## src/rtl/cp0_exception_unit.sv

```systemverilog
// CP0 coprocessor: SR/Cause/EPC/PRId registers, interrupt and exception request logic.
// Define CP0_BADVADDR_EN to add the BadVAddr register (reg 8).
module cp0_exception_unit (
   input  logic        clk,
   input  logic        reset,
   input  logic [4:0]  A1,
   input  logic [4:0]  A2,
   input  logic [31:0] DIn,
   input  logic        WE,
   input  logic [31:0] VPC,
   input  logic        BDIn,
   input  logic [4:0]  ExcCodeIn,
   input  logic [31:0] BadAddrIn,
   input  logic [5:0]  HWInt,
   input  logic        EXLClr,
   output logic        Req,
   output logic [31:0] EPCOut,
   output logic [31:0] DOut
);

   localparam logic [31:0] PRID = 32'h0000_4D50;

   logic [5:0]  sr_im_q, sr_im_d;
   logic        sr_exl_q, sr_exl_d;
   logic        sr_ie_q, sr_ie_d;
   logic        cause_bd_q, cause_bd_d;
   logic [5:0]  cause_ip_q, cause_ip_d;
   logic [4:0]  cause_exc_q, cause_exc_d;
   logic [31:0] epc_q, epc_d;
   logic [31:0] badvaddr_rd;

   logic        int_req;
   logic        exc_req;
   logic [31:0] epc_exc;
   logic [31:0] sr_word;
   logic [31:0] cause_word;

   assign int_req = (|(HWInt & sr_im_q)) & sr_ie_q & ~sr_exl_q;
   assign exc_req = (ExcCodeIn != 5'd0) & ~sr_exl_q;
   assign Req     = int_req | exc_req;

   // A delay-slot victim restarts at its branch so the branch re-executes.
   assign epc_exc = (BDIn ? (VPC - 32'd4) : VPC) & ~32'h3;

   assign sr_word    = {16'h0, sr_im_q, 8'h0, sr_exl_q, sr_ie_q};
   assign cause_word = {cause_bd_q, 15'h0, cause_ip_q, 3'h0, cause_exc_q, 2'h0};

   always_comb begin
      sr_im_d     = sr_im_q;
      sr_exl_d    = sr_exl_q;
      sr_ie_d     = sr_ie_q;
      cause_bd_d  = cause_bd_q;
      cause_ip_d  = HWInt;
      cause_exc_d = cause_exc_q;
      epc_d       = epc_q;
      if (Req) begin
         sr_exl_d    = 1'b1;
         cause_exc_d = int_req ? 5'd0 : ExcCodeIn;
         cause_bd_d  = BDIn;
         epc_d       = epc_exc;
      end else begin
         if (WE && (A2 == 5'd12)) begin
            sr_im_d  = DIn[15:10];
            sr_exl_d = DIn[1];
            sr_ie_d  = DIn[0];
         end
         if (WE && (A2 == 5'd14)) epc_d = DIn;
         if (EXLClr) sr_exl_d = 1'b0;
      end
   end

   always_ff @(posedge clk) begin
      if (reset) begin
         sr_im_q     <= 6'h0;
         sr_exl_q    <= 1'b0;
         sr_ie_q     <= 1'b0;
         cause_bd_q  <= 1'b0;
         cause_ip_q  <= 6'h0;
         cause_exc_q <= 5'h0;
         epc_q       <= 32'h0;
      end else begin
         sr_im_q     <= sr_im_d;
         sr_exl_q    <= sr_exl_d;
         sr_ie_q     <= sr_ie_d;
         cause_bd_q  <= cause_bd_d;
         cause_ip_q  <= cause_ip_d;
         cause_exc_q <= cause_exc_d;
         epc_q       <= epc_d;
      end
   end

`ifdef CP0_BADVADDR_EN
   logic [31:0] badvaddr_q, badvaddr_d;

   always_comb begin
      badvaddr_d = badvaddr_q;
      if (Req && exc_req && !int_req && ((ExcCodeIn == 5'd4) || (ExcCodeIn == 5'd5)))
         badvaddr_d = BadAddrIn;
   end

   always_ff @(posedge clk) begin
      if (reset) badvaddr_q <= 32'h0;
      else       badvaddr_q <= badvaddr_d;
   end

   assign badvaddr_rd = badvaddr_q;
`else
   logic unused_badaddr;
   assign unused_badaddr = ^BadAddrIn;
   assign badvaddr_rd    = 32'h0;
`endif

   assign EPCOut = epc_q;

   always_comb begin
      DOut = 32'h0;
      case (A1)
         5'd8:    DOut = badvaddr_rd;
         5'd12:   DOut = sr_word;
         5'd13:   DOut = cause_word;
         5'd14:   DOut = epc_q;
         5'd15:   DOut = PRID;
         default: DOut = 32'h0;
      endcase
   end

endmodule

```

## config.mk

```make
export PLATFORM = ihp-sg13g2
export DESIGN_NAME = cp0_exception_unit
export DESIGN_NICKNAME = d
export VERILOG_FILES = /design/src/rtl/cp0_exception_unit.sv
export SDC_FILE = /design/constraint.sdc
export NUM_CORES = 1
export LEC_CHECK = 0
export ABC_AREA = 1
export BUFFER_PORTS_ARGS = -buffer_cell sg13g2_buf_2
export CAP_MARGIN = 20
export CELL_PAD_IN_SITES_DETAIL_PLACEMENT = 0
export CELL_PAD_IN_SITES_GLOBAL_PLACEMENT = 1
export CORE_ASPECT_RATIO = 1.5
export CORE_MARGIN = 20
export CORE_UTILIZATION = 25
export DETAILED_ROUTE_END_ITERATION = 12
export HOLD_SLACK_MARGIN = 0.03
export PLACE_DENSITY = 0.7
export SLEW_MARGIN = 40
export SYNTH_ARGS = -nofsm -noshare
export SYNTH_HDL_FRONTEND = slang
export SYNTH_SLANG_ARGS = --single-unit
```

## constraint.sdc

```tcl
create_clock -name clk -period 1.6 [get_ports clk]
set_input_delay 0.32 -clock clk [delete_from_list [all_inputs] [get_ports clk]]
set_output_delay 0.32 -clock clk [all_outputs]
set_load 0.01 [all_outputs]
```

==> results of run 1 <==
==> synth_stat cells (all sizes together) <==
cell type	number	area [sq um]
nand3	23	209
nand2	116	864
nand2b	11	99.8
and2	2	18.1
o21ai	26	236
nand4	8	87.1
inv	53	301
a22oi	12	130
xnor2	1	14.5
a21oi	54	506
nor2b	31	296
nand3b	5	63.5
tiehi	1	7.26
nor2	83	668
dfrbpq	52	2550
nor3	11	122
a21o	4	50.8
nor4	4	54.4
buf	18	214
==> sequential cells by signal, indices dropped and copies added, names as in the netlist <==
signal and flops:
cause_bd_q 1, sr_exl_q 1, sr_ie_q 1, sr_im_q 6, EPCOut 32, cause_ip_q 6, cause_exc_q 5
==> per-stage QoR <==
stage               instances  worst slack [ps]  instance area, sq um
global placement          741              69.5                  8430
detailed placement        741              47.5                  8430
CTS                       754               124                  8670
finish                    754               149                  8670
global route              754              38.5                  8670
floorplan                 566               370                  6860
==> layout by cell type, fill, tap and decap left out <==
master,synthesis,routed
and2_1,2,2
nand2_1,110,110
tiehi,1,52
xnor2_1,1,1
inv_2,1,1
nand4_1,8,8
nor2_1,65,65
inv_1,50,54
nor3_2,3,3
buf_4,4,5
buf_1,8,27
o21ai_1,26,26
nand2b_1,11,11
a21o_1,4,4
nor4_1,3,3
nand3b_1,5,5
inv_4,2,2
nor2_2,18,18
nor2b_2,4,4
a22oi_1,12,12
a21oi_1,51,51
nor2b_1,27,27
nor3_1,8,8
dfrbpq_1,52,52
a21oi_2,3,3
buf_8,3,13
nand2_2,6,6
buf_2,3,157
nand3_1,23,23
nor4_2,1,1
==> layer usage <==
metal   vias up  GRT usage [%]  part of all wire, %
Metal4        0              0                 0.61
Metal5        -              0                    0
Metal2     1697           18.2                   58
Metal1     2131              -                    -
Metal3       23           10.0                   41
==> worst max-delay path: cells and delay by family <==
kind	cells	cell delay [ps]
simple gates	4	310
buf+inv	4	490
==> power groups by stage <==
stage                     sequential, mW  combinational (mW)  clock (mW)
after floorplan                     1.90               0.218           0
after global placement              1.90               0.452           0
after detailed placement            1.90               0.454           0
after CTS                           1.89               0.455       0.797
after global routing                1.89               0.502       0.834
final                               1.88               0.448       0.768
==> worst min path at each step <==
stage	cells after the start	slack, ps	end
finish	2	300	sr_im_q[0]
global route	2	280	cause_ip_q[3]
CTS	2	290	cause_ip_q[4]
detailed placement	2	290	sr_im_q[1]
global placement	2	290	sr_im_q[1]
floorplan	2	280	sr_im_q[0]
==> cell families (layout without fill, tap and decap cells) <==
family | count (synthesis) | after routing | synth area share, %
simple gates | 294 | 294 | 38.2
compound gates | 96 | 96 | 14.2
buf+inv | 71 | 259 | 7.94
flops | 52 | 52 | 39.3
other cells | 1 | 52 | 0.112
xor+xnor | 1 | 1 | 0.224
==> area by class of cell <==
class                      count  area [sq um]
inverter                      53           301
clock buffer                   9           212
sequential                    52          2550
clock inverter                 4          21.8
tie                           52           377
multi-input combinational    391          3420
timing repair buffer         193          1790
fill                        1818         16600
==> results.json, run 1 <==
{
  "status": "complete, no violations",
  "cp_max_fo": 8,
  "die_x_microns": 172,
  "relSlewSlack_pct": 86.6,
  "cts_sinks": 52,
  "min_period_over_period_pct": 90.7,
  "crit_path_end_kind": "output pin",
  "clock_power_share_pct": 24.8,
  "power_mw": 3.10,
  "slowest_delay_ps": 180,
  "place_hpwl_microns": 17900,
  "start_util_pct": 25.7,
  "ys_ff_latch": 52,
  "hold_viol": 0,
  "drt-total-wl_microns": 20600,
  "htreeDepth": 3,
  "yosysUniqueCellTypes": 30,
  "fin_nets": 874,
  "min_period_ps": 1450,
  "clock_latency_ps": 180,
  "drive_gt1_share_pct": 28.2,
  "cts_buffers": 9,
  "switching_share_pct": 20.2,
  "overflow": 0,
  "drv_fanout": 0,
  "internal_power_mw": 2.47,
  "portBuffers": 152,
  "root_buffer": "buf_8",
  "synth-seq-area-share_pct": 39.3,
  "yosys_warnings": 1,
  "syn-cell-area_sq_um": 6490,
  "setup_viol": 0,
  "critPathSlowestCell": "buf_1",
  "combPwrFrac_pct": 14.5,
  "die_y_microns": 237,
  "cp_common_cell": "buf_2",
  "worstPathRequired_ps": 1280,
  "pwr-share-seq_pct": 60.8,
  "rsz0062_at_grt": "no",
  "rrSetupSlack_ps": 270,
  "coreArea_sq_um": 25300,
  "cts_tree": "built",
  "drv_cap": 0,
  "cp.arrival_ps": 1130,
  "hp-class": "reg2reg",
  "fin_setup_tns_ps": 0,
  "io_pins": 187,
  "routedWlPerCell_microns": 27.3,
  "finalMaxSlewViolations": 0,
  "antenna_found_initial": 0,
  "cts.clk_slew.worst_paths_ps": 30,
  "holdCritStartpoint": "sr_im_q[0]",
  "cts_resized": 0,
  "grt_usage_pct": 6.82,
  "grt_max_degree": 9,
  "cts_setup_buffers": 0,
  "die-area_sq_um": 40700,
  "num_rows": 51,
  "areaGrowthSynthToFinish_pct": 33.6,
  "avgSynthCellArea_sq_um": 12.6,
  "nWellTaps": 0,
  "cp-start-kind": "primary input",
  "postSynthCellCount": 515,
  "reg2reg_depth": 10,
  "drc": 0,
  "dr.pass1.iters": 4,
  "metal2_length_microns": 12000,
  "vias": 3851,
  "fmax_ghz": 0.689,
  "num_antenna_cells": 0,
  "grt_pass1_vias": 4062,
  "path_cells": "buf_2 > nand2_1 > nor2_1 > nand2_1 > buf_2 > buf_1 > nor2_1 > buf_2",
  "power.density_nw_per_um2": 358,
  "rr_endpoint": "EPCOut[9]",
  "p_leak_nw": 1050,
  "post-route-util_pct": 34.3,
  "peakVddDrop_mv": 7.47,
  "endpoint": "DOut[26]",
  "avgViaCountPerCell": 5.11,
  "grt_pass1_wl_microns": 29300,
  "gp_congestion": 0.532,
  "worst_clock_skew_ps": 6.78,
  "hold_ws_ps": 303,
  "drt-initial-drc-count": 140,
  "p_switching_uw": 625,
  "detail-route-antenna-nets": 0,
  "routed-wl-metal3_microns": 8410,
  "r2r-start": "sr_im_q[1]",
  "startpoint": "A1[2]",
  "wl_metal4_microns": 126,
  "worstMarginPinSlew_ps": 337,
  "crit_type": "in2out",
  "hold_buffers": 0,
  "cts.path.max_buffers": 2
}
Power figures use the tool's default switching activity.
==> run 2, diff against run 1 <==
--- a/config.mk
+++ b/config.mk
@@ -5,7 +5,7 @@
 export SDC_FILE = /design/constraint.sdc
 export NUM_CORES = 1
 export LEC_CHECK = 0
-export ABC_AREA = 1
+export ABC_AREA = 0
 export BUFFER_PORTS_ARGS = -buffer_cell sg13g2_buf_2
 export CAP_MARGIN = 20
 export CELL_PAD_IN_SITES_DETAIL_PLACEMENT = 0
@@ -15,7 +15,7 @@
 export CORE_UTILIZATION = 25
 export DETAILED_ROUTE_END_ITERATION = 12
 export HOLD_SLACK_MARGIN = 0.03
-export PLACE_DENSITY = 0.7
+export PLACE_DENSITY = 0.68
 export SLEW_MARGIN = 40
 export SYNTH_ARGS = -nofsm -noshare
 export SYNTH_HDL_FRONTEND = slang
==> constraint.sdc (replaced) <==
create_clock -name clk -period 1.4 [get_ports clk]
set_input_delay 0.28 -clock clk [delete_from_list [all_inputs] [get_ports clk]]
set_output_delay 0.28 -clock clk [all_outputs]
set_load 0.01 [all_outputs]
==> run 2 against run 1 <==
Effect of this change: combinational power increased by 23%; utilization increased by 0.78 points; via count decreased by 5.8%; clock-buffer cell count unchanged; clock skew decreased by 5.0 ps; routed wire length decreased by 7.3%; clock power increased by 14%; non-clock buffer count increased by 29; first-iteration DRC count decreased by 2.1%; sequential power increased by 15%; die area increased by 0.36%; cell count decreased by 9.9%.
==> results.json, run 2 <==
{
  "drive_gt1_share_pct": 30.2,
  "most-common-layout-cells": "buf_2 (161), tiehi (52), dfrbpq_1 (51), buf_1 (39), nor2_1 (37)",
  "finalMaxSlewViolations": 0,
  "synth_top_area_share_pct": 39.1,
  "cts_buffers": 9,
  "drv_fanout": 0,
  "p_leak_nw": 1060,
  "grtUsagemetal3_pct": 9.61,
  "hold_viol": 0,
  "yosys_warnings": 1,
  "grt_pass1_wl_microns": 28300,
  "crit_type": "in2out",
  "htreeDepth": 3,
  "die_y_microns": 238,
  "cts.clk_slew.worst_paths_ps": 30,
  "hp-class": "in2reg",
  "rsz0062_at_grt": "yes",
  "avgSynthCellArea_sq_um": 15.3,
  "wl_metal4_microns": 253,
  "synth.area.top_cells": "dfrbpq_1 (39%), mux2_1 (9.7%), nor3_1 (4.6%)",
  "drt-initial-drc-count": 137,
  "cts_tree": "built",
  "place_area_sq_um": 8620,
  "coreArea_sq_um": 25400,
  "root_buffer": "buf_8",
  "gp_congestion": 0.552,
  "setup_viol": 0,
  "peakVddDrop_mv": 7.02,
  "grt_usage_pct": 6.34,
  "overflow": 0,
  "synth_area_leader_cell": "dfrbpq_1",
  "cts_sinks": 52,
  "grt_use_metal2_pct": 16.4,
  "stdcell_area_sq_um": 8900,
  "multi_input_area_sq_um": 3470,
  "min_period_over_period_pct": 94.6,
  "ys.flop_type": "dfrbpq_1",
  "detail-route-antenna-nets": 0,
  "io_pins": 187,
  "synth-seq-area-share_pct": 39.1,
  "grt_use_metal4_pct": 0,
  "postSynthCellCount": 426,
  "drc": 0,
  "dpl_worst_slack_ps": -73.4,
  "routed-wl-metal3_microns": 8080,
  "die_x_microns": 172,
  "avgViaCountPerCell": 5.34,
  "antenna_found_initial": 0,
  "num_antenna_cells": 0,
  "grt.busiest_layer": "Metal2",
  "grt_pass1_vias": 3920,
  "relSlewSlack_pct": 90.3,
  "metal2_length_microns": 10700,
  "status": "complete, no violations",
  "worstPathRequired_ps": 1120,
  "hold_buffers": 0,
  "min_period_ps": 1320,
  "cp_max_fo": 7,
  "regArea_sq_um": 2550,
  "cp-start-kind": "primary input",
  "start_util_pct": 25.7,
  "crit_path_end_kind": "output pin",
  "ys_ff_latch": 52,
  "cts.path.max_buffers": 2,
  "yosysMostFrequentCell": "dfrbpq_1",
  "num_rows": 51,
  "fillers": 1748,
  "fmax_ghz": 0.755,
  "areaGrowthSynthToFinish_pct": 36.5,
  "portBuffers": 152,
  "synth_top_cells_by_count": "dfrbpq_1 (52), nor2_1 (37), mux2_1 (35)",
  "worstMarginPinSlew_ps": 244,
  "grt_max_degree": 9,
  "worst_clock_skew_ps": 1.78,
  "syn-cell-area_sq_um": 6520,
  "nWellTaps": 0,
  "vias": 3629,
  "clock_latency_ps": 180,
  "place_hpwl_microns": 16400,
  "mostFrequentLayoutCell": "buf_2",
  "dr.pass1.iters": 4,
  "cp.arrival_ps": 1040,
  "fin_nets": 799,
  "power.density_nw_per_um2": 405,
  "largest_register_ffs": 32,
  "die-area_sq_um": 40900,
  "drt-total-wl_microns": 19100,
  "yosysUniqueCellTypes": 34,
  "drv_cap": 0,
  "routedWlPerCell_microns": 28.1,
  "fin_ws_ps": 75.3
}
run 2: cell count changes after synthesis, moves of 17 or more:
cell	previous run	this run
mux2_1	0	35
a21oi_1	51	31
inv_1	50	20
nor2b_1	27	10
nand2_1	110	17
and2_1	2	22
nor3_1	8	33
nor2_1	65	37
nor2_2	18	0
run 2: what timing repair did:
item,in CTS,in global routing
setup buffers,1,0
pin swaps,1,3
resized for setup,0,4
endpoints found under the setup margin,1,6
run 2: through the flow:
stage                     setup TNS [ps]  instances  total power [mW]  hold slack [ps]  util [%]
after floorplan                        0        477              2.45              276         -
after global placement              -220        665              2.73              292      34.0
after detailed placement            -788        665              2.74              295      34.0
after CTS                              0        679              3.65              241      35.0
after global routing               -9.46        679              3.76              242      35.1
final                                  0        679              3.60              260      35.1
run 2: report_power, final:
| part | switching [mW] | total [mW] | internal (mW) |
|---|---|---|---|
| sequential | 0.0469 | 2.17 | 2.12 |
| clock | 0.394 | 0.878 | 0.482 |
| combinational | 0.275 | 0.551 | 0.276 |
| total | 0.716 | 3.60 | 2.88 |
run 2: cell families (layout without fill, tap and decap cells):
kind of cell | Yosys count | count (layout) | share of synthesized area (%)
xor gates and xnor gates | 15 | 15 | 3.34
muxes | 35 | 35 | 9.74
AOI/OAI and AO/OA | 80 | 80 | 12.3
buffers and inverters | 54 | 256 | 7.57
and+or+nand+nor | 189 | 189 | 27.8
other | 1 | 52 | 0.111
DFF | 52 | 52 | 39.1
run 2: cell type report:
class,instances,area share [%]
flip-flops and latches,52,28.7
multi-input cells,319,39.1
tie cells,52,4.24
repair buffers,222,24.1
inverters,21,1.31
clock inverters,4,0.245
clock buffers,9,2.39
run 2: critical path, cell delays in order:
cell and delay (ps):
buf_2 60, nor4_1 240, a21oi_1 140, a21oi_2 100, inv_2 50, buf_8 90
buf_8 70
run 2: final timing paths:
path / start / end / slack [ps] / depth (start not counted)
max: ExcCodeIn[3] / Req / 80 / 7
min: HWInt[2] / cause_ip_q[2] / 260 / 2
max reg2reg: sr_im_q[1] / sr_im_q[0] / 130 / 9
min reg2reg: cause_exc_q[4] / cause_exc_q[4] / 300 / 2
run 2: routing by layer:
| layer | part of all wire, % | vias up |
|---|---|---|
| Metal2 | 56 | 1591 |
| Metal5 | 0 | - |
| Metal3 | 42 | 45 |
| Metal1 | - | 1993 |
| Metal4 | 1.3 | 0 |
==> run 3, diff against run 2 <==
--- a/config.mk
+++ b/config.mk
@@ -16,6 +16,7 @@
 export DETAILED_ROUTE_END_ITERATION = 12
 export HOLD_SLACK_MARGIN = 0.03
 export PLACE_DENSITY = 0.68
+export SETUP_SLACK_MARGIN = 0.1
 export SLEW_MARGIN = 40
 export SYNTH_ARGS = -nofsm -noshare
 export SYNTH_HDL_FRONTEND = slang
==> run 3 against run 2 <==
Effect of this change: sequential power is essentially flat; sequential share of layout area shrank 0.65 points; clock skew about the same; via count rose by 1.6%; clock-buffer cell count unchanged; combinational power rose by 3%; clock power about the same; non-clock buffer count increased by 9; register-to-register slack about the same; hold slack barely moved; cell count rose by 1.3%; utilization rose by 0.84 points; largest cell class unchanged.
==> results.json, run 3 (same netlist as run 2, synthesis figures left out) <==
{
  "worstHoldEndpoint": "cause_ip_q[2]",
  "drv_fanout": 0,
  "post-route-util_pct": 35.9,
  "crit_type": "reg2out",
  "rr_endpoint": "sr_im_q[5]",
  "clock_latency_ps": 180,
  "die_y_microns": 238,
  "overflow": 0,
  "rrSetupSlack_ps": 140,
  "hold_ws_ps": 260,
  "p_leak_nw": 1050,
  "start_util_pct": 25.7,
  "critPathSlowestCell": "dfrbpq_2",
  "holdCritStartpoint": "HWInt[2]",
  "detail-route-antenna-nets": 0,
  "fmax_ghz": 0.778,
  "slowest_delay_ps": 190,
  "grt_pass1_vias": 3937,
  "hold_viol": 0,
  "reg2reg_depth": 9,
  "worst_clock_skew_ps": 2.03,
  "critPathBufInv": 4,
  "grt_usage_pct": 6.36,
  "cts.path.max_buffers": 2,
  "fin_nets": 808,
  "antenna_found_initial": 0,
  "cp.arrival_ps": 1010,
  "hold_buffers": 0,
  "mostFrequentLayoutCell": "buf_2",
  "grt_pass1_wl_microns": 28500,
  "grt_use_metal4_pct": 0,
  "grt.busiest_layer": "Metal2",
  "cp_common_cell": "buf_8",
  "vias": 3688,
  "die_x_microns": 172,
  "finalMaxSlewViolations": 0,
  "min_period_ps": 1290,
  "worstPathRequired_ps": 1120,
  "setup_viol": 0,
  "gp_congestion": 0.552,
  "most-common-layout-cells": "buf_2 (164), tiehi (52), dfrbpq_1 (50), buf_1 (40), nor2_1 (37)",
  "drt-initial-drc-count": 158,
  "grt_use_metal2_pct": 16.4,
  "cts_sinks": 52,
  "hp-class": "in2reg",
  "peakVddDrop_mv": 7.02,
  "rsz0062_at_grt": "yes",
  "cts_buffers": 9,
  "power.density_nw_per_um2": 397,
  "min_period_over_period_pct": 91.9,
  "crit_path_end_kind": "output pin",
  "relSlewSlack_pct": 90.1,
  "drive_gt1_share_pct": 31.7,
  "portBuffers": 152,
  "whs_path_depth": 2,
  "avgViaCountPerCell": 5.36,
  "path_cells": "a22oi_1 > nand3_1 > buf_4 > a21oi_2 > inv_2 > buf_8 > buf_8",
  "crit_family": "buffers and inverters",
  "num_antenna_cells": 0,
  "worstMarginPinSlew_ps": 247,
  "io_pins": 187,
  "cts.clk_slew.worst_paths_ps": 30,
  "drc": 0,
  "cts_tree": "built",
  "r2r-start": "sr_im_q[1]",
  "drv_cap": 0,
  "die-area_sq_um": 40900,
  "cp_max_fo": 6,
  "coreArea_sq_um": 25400,
  "nWellTaps": 0,
  "grtUsagemetal3_pct": 9.66,
  "cp-start-kind": "flop",
  "place_hpwl_microns": 16400,
  "root_buffer": "buf_8",
  "areaGrowthSynthToFinish_pct": 39.8,
  "htreeDepth": 3,
  "grt_max_degree": 9,
  "largest_register_ffs": 32,
  "status": "complete, no violations",
  "power_mw": 3.61,
  "drt-total-wl_microns": 19200,
  "routedWlPerCell_microns": 27.9,
  "dp_cells": 665,
  "fin_cells": 688,
  "num_rows": 51,
  "dr.pass1.iters": 4
}
==> run 3: report_power, final <==
| part | total (mW) | switching, mW | internal, mW |
|---|---|---|---|
| Combinational | 0.566 | 0.279 | 0.287 |
| Sequential | 2.17 | 0.0464 | 2.12 |
| Clock | 0.877 | 0.394 | 0.482 |
| Total | 3.61 | 0.719 | 2.89 |
==> run 3: worst max path at each step <==
stage	cells past startpoint	from	slack (ps)	to
after floorplan	7	VPC[7]	130	EPCOut[24]
after global placement	7	VPC[7]	-40	EPCOut[26]
after detailed placement	9	HWInt[1]	-70	sr_im_q[0]
after CTS	7	sr_im_q[1]	60	Req
after global routing	7	sr_im_q[1]	20	Req
final	7	sr_im_q[1]	110	Req
==> run 3: metal layers <==
metal | up-vias | wire length (microns)
Metal5 | - | 0
Metal4 | 0 | 323
Metal3 | 61 | 8100
Metal2 | 1613 | 10800
Metal1 | 2014 | -
==> run 3: what timing repair did <==
item,4_1_cts,5_1_grt
endpoints found under the setup margin,20,35
gates resized for setup,7,15
pin swaps,2,4
setup buffers,3,7
cloned,0,0
==> run 3: layout make-up <==
class	instances	area (sq um)
fill	1727	16200
multi-input combinational	319	3490
sequential	52	2550
timing repair buffer	231	2330
tie	52	377
clock buffer	9	212
inverter	21	122
clock inverter	4	21.8
==> run 3: stage by stage <==
| step | setup TNS [ps] | cell area (sq um) | setup WS [ps] |
|---|---|---|---|
| floorplan | 0 | 6890 | 132 |
| global route | 0 | 9110 | 16.2 |
| global placement | -220 | 8620 | -40.1 |
| detailed placement | -788 | 8620 | -73.4 |
| finish | 0 | 9110 | 114 |
| CTS | 0 | 8980 | 59.8 |
